$ cat src/rtl/pipe_hazard_ctrl.sv
// ---------------------------------------------------------------------------
// pipe_hazard_ctrl
// Central sequencing unit for the five-stage pipeline. It generates the
// enable and flush controls for the PC and the IF/ID, ID/EX and EX/MEM
// pipeline registers. It resolves load-use hazards, taken-branch flushes and
// multi-cycle data-memory waits, and it raises a sticky fault when the data
// memory stops responding.
//
// Optional feature macro: HAZ_PERF_EN
//   defined   -> stall_cnt counts the cycles with pc_en==0, saturating at 16'hFFFF
//   undefined -> stall_cnt is tied to zero and the counter is not built
//
// Parameters:
//   REG_AW      register-index width
//   MEM_TIMEOUT maximum number of consecutive pending cycles before a fault (>=2)
//
// Ports:
//   clk, reset           clock; asynchronous active-high reset
//   de_rs1, de_rs2       source register indices of the instruction in ID
//   ex_rd, ex_rd_en      destination of the instruction in EX; ex_rd_en marks a load
//   br_taken             EX resolved a taken branch or jump
//   mem_req, mem_ack     MEM-stage access request and its completion
//   pc_en, fd_en,
//   de_en, em_en         enables for the PC and the pipeline registers
//   fd_flush, de_flush   load a NOP into IF/ID; clear the ID/EX control bits
//   mem_err              sticky memory-timeout fault
//   stall_cnt            saturating count of stalled cycles
// ---------------------------------------------------------------------------
module pipe_hazard_ctrl #(
    parameter int REG_AW      = 5,
    parameter int MEM_TIMEOUT = 15
) (
    input  logic              clk,
    input  logic              reset,
    input  logic [REG_AW-1:0] de_rs1,
    input  logic [REG_AW-1:0] de_rs2,
    input  logic [REG_AW-1:0] ex_rd,
    input  logic              ex_rd_en,
    input  logic              br_taken,
    input  logic              mem_req,
    input  logic              mem_ack,
    output logic              pc_en,
    output logic              fd_en,
    output logic              de_en,
    output logic              em_en,
    output logic              fd_flush,
    output logic              de_flush,
    output logic              mem_err,
    output logic [15:0]       stall_cnt
);

    localparam int WCW = $clog2(MEM_TIMEOUT + 1);

    typedef enum logic [1:0] {
        ST_RUN     = 2'd0,
        ST_MEMWAIT = 2'd1,
        ST_FAULT   = 2'd2
    } state_t;

    state_t           state;
    state_t           state_nxt;
    logic [WCW-1:0]   wait_cnt;
    logic [WCW-1:0]   wait_cnt_nxt;
    logic             frozen;
    logic             load_use;

    // State register and pending-cycle counter
    always_ff @(posedge clk or posedge reset) begin
        if (reset) begin
            state    <= ST_RUN;
            wait_cnt <= {WCW{1'b0}};
        end else begin
            state    <= state_nxt;
            wait_cnt <= wait_cnt_nxt;
        end
    end

    // Next-state and pending-cycle counter logic
    always_comb begin
        state_nxt    = state;
        wait_cnt_nxt = wait_cnt;
        case (state)
            ST_RUN: begin
                // A request acked in its first cycle is a single-cycle access.
                if (mem_req && !mem_ack) begin
                    state_nxt    = ST_MEMWAIT;
                    wait_cnt_nxt = WCW'(1);
                end else begin
                    state_nxt    = ST_RUN;
                    wait_cnt_nxt = {WCW{1'b0}};
                end
            end
            ST_MEMWAIT: begin
                if (mem_ack) begin
                    state_nxt    = ST_RUN;
                    wait_cnt_nxt = {WCW{1'b0}};
                end else if (wait_cnt == WCW'(MEM_TIMEOUT - 1)) begin
                    // Last allowed pending cycle expired without an ack.
                    state_nxt    = ST_FAULT;
                    wait_cnt_nxt = wait_cnt + WCW'(1);
                end else begin
                    state_nxt    = ST_MEMWAIT;
                    wait_cnt_nxt = wait_cnt + WCW'(1);
                end
            end
            ST_FAULT: begin
                // Only reset leaves the fault state.
                state_nxt    = ST_FAULT;
                wait_cnt_nxt = wait_cnt;
            end
            default: begin
                state_nxt    = ST_RUN;
                wait_cnt_nxt = {WCW{1'b0}};
            end
        endcase
    end

    // Freeze and load-use hazard detection
    always_comb begin
        frozen   = ((state == ST_RUN) && mem_req && !mem_ack) ||
                   ((state == ST_MEMWAIT) && !mem_ack) ||
                   (state == ST_FAULT);
        load_use = ex_rd_en && (ex_rd != {REG_AW{1'b0}}) &&
                   ((ex_rd == de_rs1) || (ex_rd == de_rs2));
    end

    // Enable and flush outputs, same-cycle response to the inputs
    always_comb begin
        pc_en    = 1'b1;
        fd_en    = 1'b1;
        de_en    = 1'b1;
        em_en    = 1'b1;
        fd_flush = 1'b0;
        de_flush = 1'b0;
        if (reset) begin
            pc_en    = 1'b1;
            fd_en    = 1'b1;
            de_en    = 1'b1;
            em_en    = 1'b1;
            fd_flush = 1'b0;
            de_flush = 1'b0;
        end else if (frozen) begin
            pc_en    = 1'b0;
            fd_en    = 1'b0;
            de_en    = 1'b0;
            em_en    = 1'b0;
            fd_flush = 1'b0;
            de_flush = 1'b0;
        end else if (br_taken) begin
            // The branch flushes the dependent instruction, so no stall is needed.
            fd_flush = 1'b1;
            de_flush = 1'b1;
        end else if (load_use) begin
            // Hold PC and IF/ID for one cycle and let the load move on to MEM,
            // feeding a bubble into ID/EX behind it.
            pc_en    = 1'b0;
            fd_en    = 1'b0;
            de_flush = 1'b1;
        end else begin
            pc_en    = 1'b1;
            fd_en    = 1'b1;
        end
    end

    // The fault flag is a direct decode of the state register
    always_comb begin
        mem_err = (state == ST_FAULT);
    end

`ifdef HAZ_PERF_EN
    // Saturating stall-cycle counter
    always_ff @(posedge clk or posedge reset) begin
        if (reset) begin
            stall_cnt <= 16'd0;
        end else if (!pc_en && (stall_cnt != 16'hFFFF)) begin
            stall_cnt <= stall_cnt + 16'd1;
        end else begin
            stall_cnt <= stall_cnt;
        end
    end
`else
    assign stall_cnt = 16'd0;
`endif

endmodule

$ cat config.mk
export PLATFORM = asap7
export DESIGN_NAME = pipe_hazard_ctrl
export DESIGN_NICKNAME = d
export VERILOG_FILES = /design/src/rtl/pipe_hazard_ctrl.sv
export SDC_FILE = /design/constraint.sdc
export NUM_CORES = 1
export LEC_CHECK = 0
export ABC_CLOCK_PERIOD_IN_PS = 390
export BUFFER_PORTS_ARGS = -buffer_cell BUFx2_ASAP7_75t_R
export CELL_PAD_IN_SITES_DETAIL_PLACEMENT = 1
export CELL_PAD_IN_SITES_GLOBAL_PLACEMENT = 2
export CORE_MARGIN = 0.75
export CORE_UTILIZATION = 24
export CORNER = TC
export DETAILED_ROUTE_END_ITERATION = 8
export PLACE_DENSITY_LB_ADDON = 0.15
export SYNTH_ARGS = -nofsm -noshare
export SYNTH_HDL_FRONTEND = slang
export SYNTH_SLANG_ARGS = --single-unit
$ cat constraint.sdc
# times in ps, capacitances in fF
create_clock -name clk -period 390 [get_ports clk]
set_clock_uncertainty 5 [all_clocks]
set_input_delay 117 -clock clk [delete_from_list [all_inputs] [get_ports clk]]
set_output_delay 117 -clock clk [all_outputs]
set_load 3 [all_outputs]
==> results of run 1 <==
[power by group through the flow]
stage	Clock [µW]	Sequential, µW	Combinational (µW)
5_1_grt	15.7	12.7	20.8
6_report	14.4	12.7	19.8
4_1_cts	14.6	12.7	19.2
2_1_floorplan	0	13.0	13.4
3_3_place_gp	0	13.0	16.1
3_5_place_dp	0	13.0	16.1
[what timing repair did]
item,in CTS,in global routing
setup buffers,0,1
endpoints found under the hold margin,0,0
cloned,0,0
resized for setup,31,6
endpoints found under the setup margin,5,6
hold buffers,0,0
pin swaps,13,5
[through the flow]
| step | util [%] | total power (µW) |
|---|---|---|
| after global placement | 33.1 | 29.1 |
| after CTS | 36.5 | 46.5 |
| after global routing | 37.2 | 49.2 |
| after detailed placement | 33.1 | 29.1 |
| final | 37.2 | 46.9 |
| after floorplan | - | 26.4 |
[cell usage in the layout, fill, tap and decap left out, drive strengths merged, types with 4 or more instances in the layout]
cell,n
OR5,4
INV,9
XOR2,11
TIEHI,6
NAND2,4
DFFASRHQN,6
OR3,4
TIELO,16
BUF,32
[logic make-up after synthesis]
logic type | after synthesis | synth area share [%]
other | 2 | 0.951
XOR/XNOR | 12 | 20.9
flip-flops | 6 | 24.7
AND/OR/NAND/NOR | 21 | 22.3
buffers and inverters | 27 | 19.0
AO/OA/AOI/OAI | 9 | 12.0
[worst max-delay path, cell delays in order]
cell,delay (ps)
BUFx2,16
XOR2x2,25
OR5x1,43
AND2x2,24
OA22x2,30
BUFx6f,20
[state kept, by name (all words and copies together), names as in the netlist]
name	cells
state	2
wait_cnt	4
[area by class of cell]
type / count / area, µm² / area share, %
Sequential cell: 6 / 2.27 / 16.7
Inverter: 9 / 0.452 / 3.32
Clock buffer: 3 / 0.219 / 1.61
Timing Repair Buffer: 29 / 3.32 / 24.4
Tap cell: 44 / 1.28 / 9.43
Tie cell: 22 / 0.962 / 7.07
Multi-Input combinational cell: 42 / 5.09 / 37.4
[routing by layer]
layer	up-vias	GRT usage, %
M5	0	3.79
M4	23	2.51
M1	286	-
M2	336	7.47
M3	55	8.40
M7	-	0
M6	0	0
[worst max path at each step]
stage                     cells past startpoint    end
final                                         6  pc_en
after global routing                          6  fd_en
after CTS                                     6  fd_en
after detailed placement                      6  fd_en
after global placement                        6  fd_en
after floorplan                               5  pc_en
==> impl_metrics.toml, run 1 <==
[status]
status = "finished, violations left"
violations = "negative setup slack"

[grt]
grt_pass1_wl_um = 325
grtUsageTotal_pct = 4.47
grt-ovfl-total = 0
grt_pass1_vias = 800
grt_max_degree = 7

[drt]
first_pass_iters = 2
dr_wl_m4_um = 22
wl_m2_um = 65
wl_um = 195
dr_wl_m3_um = 88
drt_iter0_drc = 10
wl_per_cell_um = 1.26
drc = 0
routed_via_density = 4.52
antenna_left = 0
top_layer_used = "M5"
vias = 700

[die]
coreArea_um2 = 36.6
ios = 44
die-width_um = 7.69
design.die.area_um2 = 59.2
fp.dieH_um = 7.69
rows = 22
initial_utilization_pct = 25.2

[critical_path]
r2r_end = "state[1]$_DFF_PP0_"
crit_fanout = 2
ff2ff_path_depth = 4
critPathRequiredTime_ps = 268
crit_path_start = "de_rs2[0]"
cp_data_arrival_time_ps = 275
crit_path_start_kind = "primary input"
crit-reg2reg-launch = "wait_cnt[0]$_DFFE_PP0N_"
reg2reg_slack_ps = 180
path_class = "primary input to output port"
worst_setup_path_end_kind = "output port"

[yosys]
synth_area_leader_cell = "DFFASRHQNx1"
avgSynthCellArea_um2 = 0.119
yosys_register_bits = 6
syn_inst = 77
synth_flop_cell = "DFFASRHQNx1"
synth_warnings = 1
synth_top_cell_area_share_pct = 24.7
synth_most_common_cell = "BUFx2"
yosys-top-cells-count = "BUFx2 (18), XOR2x2 (11), DFFASRHQNx1 (6), INVx1 (6), OR3x1 (4)"
yosysSeqAreaShare_pct = 24.7
syn_area_um2 = 9.20
ys_async_sr_fraction_pct = 100
synth_cell_type_count = 26
synth_area_leaders = "DFFASRHQNx1 (25%), XOR2x2 (19%), BUFx2 (14%)"

[placed_design]
portBuffers = 27
hpwl_um = 170
dpl-instance-area_um2 = 12.1
dp_cells = 151
pre_cts_ws_ps = -17.2
routabilityCongestion = 0.502

[clock_network]
clock_tree.root_cell = "BUFx2"
cts_inserted_buffers = 3
cts_tree = "built"
ctsLongestPathBuffers = 2
htree_levels = 1
clk_latency_ps = 36
cts.sinks = 6
cts.clk_slew.worst_paths_ps = 13

[power]
ir_drop_uv = 713
p_comb_share_pct = 42.3
seqPwrFrac_pct = 27.1
cellLeakagePower_uw = 0.0114
power_switching_uw = 15.1
p_per_area_nw_per_um2 = 3450
swShare_pct = 32.2
p_clk_share_pct = 30.6
p_int_uw = 31.8

[timing]
finalSetupTns_ps = -14.4
setup_viol = 2
finalHoldViolCount = 0
period_share_pct = 102
worst_pin_slew_ps = 59.2
hold-worst-slack_ps = 59.0
period_needed_ps = 397
maxSlewHeadroom_pct = 81.5
drv_slew = 0
rsz0062_at_grt = "true"
layout_setup_ws_ps = -7.19
timing.fmax_ghz = 2.52

[finish]
instances_no_fill = 155
synthToLayoutAreaGrowth_pct = 47.9
diodes = 0
final_area_um2 = 13.6
fillers = 237
drive_gt1_share_pct = 50.5
nNetsFinal = 134

[job]
max_cap_violations = 0

[hold_path]
worstHoldPathType = "flip-flop to flip-flop"
min_path_cells = 1
hold_path_end = "wait_cnt[3]$_DFFE_PP0N_"
hold_start = "wait_cnt[3]$_DFFE_PP0N_"
Note: power is estimated with default switching activity, not from simulation.
==> run 2, diff against run 1 <==
--- a/config.mk
+++ b/config.mk
@@ -5,12 +5,13 @@
 export SDC_FILE = /design/constraint.sdc
 export NUM_CORES = 1
 export LEC_CHECK = 0
+export ABC_AREA = 1
 export ABC_CLOCK_PERIOD_IN_PS = 390
 export BUFFER_PORTS_ARGS = -buffer_cell BUFx2_ASAP7_75t_R
 export CELL_PAD_IN_SITES_DETAIL_PLACEMENT = 1
 export CELL_PAD_IN_SITES_GLOBAL_PLACEMENT = 2
 export CORE_MARGIN = 0.75
-export CORE_UTILIZATION = 24
+export CORE_UTILIZATION = 27
 export CORNER = TC
 export DETAILED_ROUTE_END_ITERATION = 8
 export PLACE_DENSITY_LB_ADDON = 0.15
==> run 2 against run 1 <==
Net effect:
- the flow now finishes without violations
- first-iteration DRC count is 90% lower
- largest cell class unchanged
- maximum frequency is 3.5% higher
- clock power is 3% lower
- highest routed layer unchanged
==> impl_metrics.toml, run 2 <==
[status]
status = "finished, final reports clean"

[grt]
grtUsageTotal_pct = 4.30
grt_max_degree = 8
grt-ovfl-total = 0
grt_pass1_vias = 852
grt_pass1_wl_um = 351

[yosys]
synth_most_common_cell = "BUFx2"
yosys-top-cells-count = "BUFx2 (18), INVx1 (10), XOR2x2 (10)"
synth_top_cell_area_share_pct = 19.9
ys_async_sr_fraction_pct = 100
yosysSeqAreaShare_pct = 19.9
yosys_register_bits = 6
avgSynthCellArea_um2 = 0.123
synth_flop_cell = "DFFASRHQNx1"
synth_area_leader_cell = "DFFASRHQNx1"
syn_area_um2 = 11.4
syn_inst = 93
synth_area_leaders = "DFFASRHQNx1 (20%), XOR2x2 (14%), BUFx2 (12%)"
synth_cell_type_count = 23
synth_warnings = 1

[timing]
rsz0062_at_grt = "false"
timing.fmax_ghz = 2.61
finalHoldViolCount = 0
worst_pin_slew_ps = 47.2
period_needed_ps = 384
drv_slew = 0
setup_viol = 0
finalSetupTns_ps = 0
period_share_pct = 98.4
maxSlewHeadroom_pct = 85.2

[power]
swShare_pct = 41.3
cellLeakagePower_uw = 0.00979
p_per_area_nw_per_um2 = 4050
p_int_uw = 35.1
p_clk_share_pct = 23.5
seqPwrFrac_pct = 22.1
power_switching_uw = 24.7
p_comb_share_pct = 54.5
ir_drop_uv = 905

[clock_network]
clk_latency_ps = 36
ctsLongestPathBuffers = 2
cts.clk_slew.worst_paths_ps = 12
hold_buffers = 0
htree_levels = 1
postCtsSetupRepairBufs = 0
cts_tree = "built"
clock_tree.root_cell = "BUFx2"
cts.sinks = 6
cts_inserted_buffers = 3

[die]
ios = 44
coreArea_um2 = 40.2
design.die.area_um2 = 64.0
initial_utilization_pct = 28.3
die-width_um = 8.00
rows = 23
fp.dieH_um = 8.00

[critical_path]
worst_setup_path_end_kind = "output port"
crit-reg2reg-launch = "wait_cnt[0]$_DFFE_PP0N_"
crit_path_start_kind = "primary input"
critPathRequiredTime_ps = 268
path_class = "primary input to output port"
crit_fanout = 3
crit_path_start = "mem_ack"
cp_data_arrival_time_ps = 262

[finish]
regMostFlops = "wait_cnt"
synthToLayoutAreaGrowth_pct = 29.5
largest_reg_flops = 4
utilization_pct = 36.7
multi_input_area_um2 = 7.06
drive_gt1_share_pct = 47.2
final_cell_mix = "BUFx2 (23), TIELOx1 (16), INVx1 (10), XOR2x2 (10), BUFx3 (9)"
top_regs = "wait_cnt x4, state x2"
diodes = 0
instances_no_fill = 173
nNetsFinal = 150
fillers = 273
regArea_um2 = 2.27
layout_commonest_cell = "BUFx2"

[drt]
wl_um = 208
first_pass_iters = 3
routed_via_density = 4.35
wl_per_cell_um = 1.20
antenna_left = 0
drc = 0
vias = 753
drt_iter0_drc = 1

[placed_design]
dp_cells = 170
routabilityCongestion = 0.493
portBuffers = 27
hpwl_um = 197

[hold_path]
hold_start = "wait_cnt[2]$_DFFE_PP0N_"
worstHoldPathType = "flip-flop to flip-flop"

[job]
max_cap_violations = 0
[run 2: cell count changes in the layout (fill, tap and decap cells not counted), moves of 5 or more]
cell     before  now
INVx1         5   10
BUFx2        13   23
XNOR2x2       1    7
BUFx6f        6    0
[run 2: layout make-up]
cell class / count / share of cell area (%)
Multi-Input combinational cell: 53 / 47.8
Sequential cell: 6 / 15.4
Timing Repair Buffer: 29 / 15.2
Tap cell: 46 / 9.08
Tie cell: 22 / 6.52
Inverter: 14 / 4.54
Clock buffer: 3 / 1.48
[run 2: path summary, 6_finish.rpt]
check,end,slack (ps),cells past startpoint
setup / recovery,fd_en,6,7
hold / removal,wait_cnt[2]$_DFFE_PP0N_,71,2
setup reg to reg,wait_cnt[3]$_DFFE_PP0N_,196,3
hold reg to reg,wait_cnt[2]$_DFFE_PP0N_,71,2
max in group asynchronous,wait_cnt[2]$_DFFE_PP0N_,246,3
min in group asynchronous,state[0]$_DFF_PP0_,109,3
[run 2: power by group through the flow]
| stage | Combinational [µW] | Sequential [µW] | Clock [µW] |
|---|---|---|---|
| floorplan | 26.8 | 13.3 | 0 |
| global placement | 31.9 | 13.4 | 0 |
| detailed placement | 32.2 | 13.4 | 0 |
| CTS | 32.2 | 13.2 | 14.4 |
| global route | 34.3 | 13.3 | 15.3 |
| finish | 32.5 | 13.2 | 14.0 |
[run 2: worst max-delay path, cell delays in order]
cell and delay (ps):
BUFx2 16, INVx2 8, AND4x2 40, NOR2x2 18, AOI21x1 22, AOI21x1 15, BUFx3 23
[run 2: repair_timing]
item                                    CTS  global route
hold endpoints to repair                  0             0
endpoints found under the setup margin    0             3
gates resized for setup                   0             7
[run 2: metal layers]
metal  up-vias  GRT usage (%)  wire length (µm)
M7           -              0                 0
M6           0              0                 0
M5           0           2.65                15
M4          20           2.52                24
M3          51           8.47                96
M2         362           7.54                71
M1         320              -                 -
[run 2: cell families after synthesis]
group,share of synthesized area (%)
simple gates,24.7
buf+inv,17.4
other cells,0.767
xor+xnor,23.9
flops,19.9
compound gates,13.3
[run 2: stage by stage]
stage	hold slack, ps	instance area [µm²]	power [µW]	setup slack [ps]
6_report	71.1	14.8	59.7	6.25
5_1_grt	74.4	14.8	62.9	0.166
4_1_cts	71.3	14.7	59.8	0.596
3_5_place_dp	71.7	14.4	45.6	0.599
3_3_place_gp	69.8	14.4	45.3	1.88
2_1_floorplan	67.2	12.3	40.1	16.9
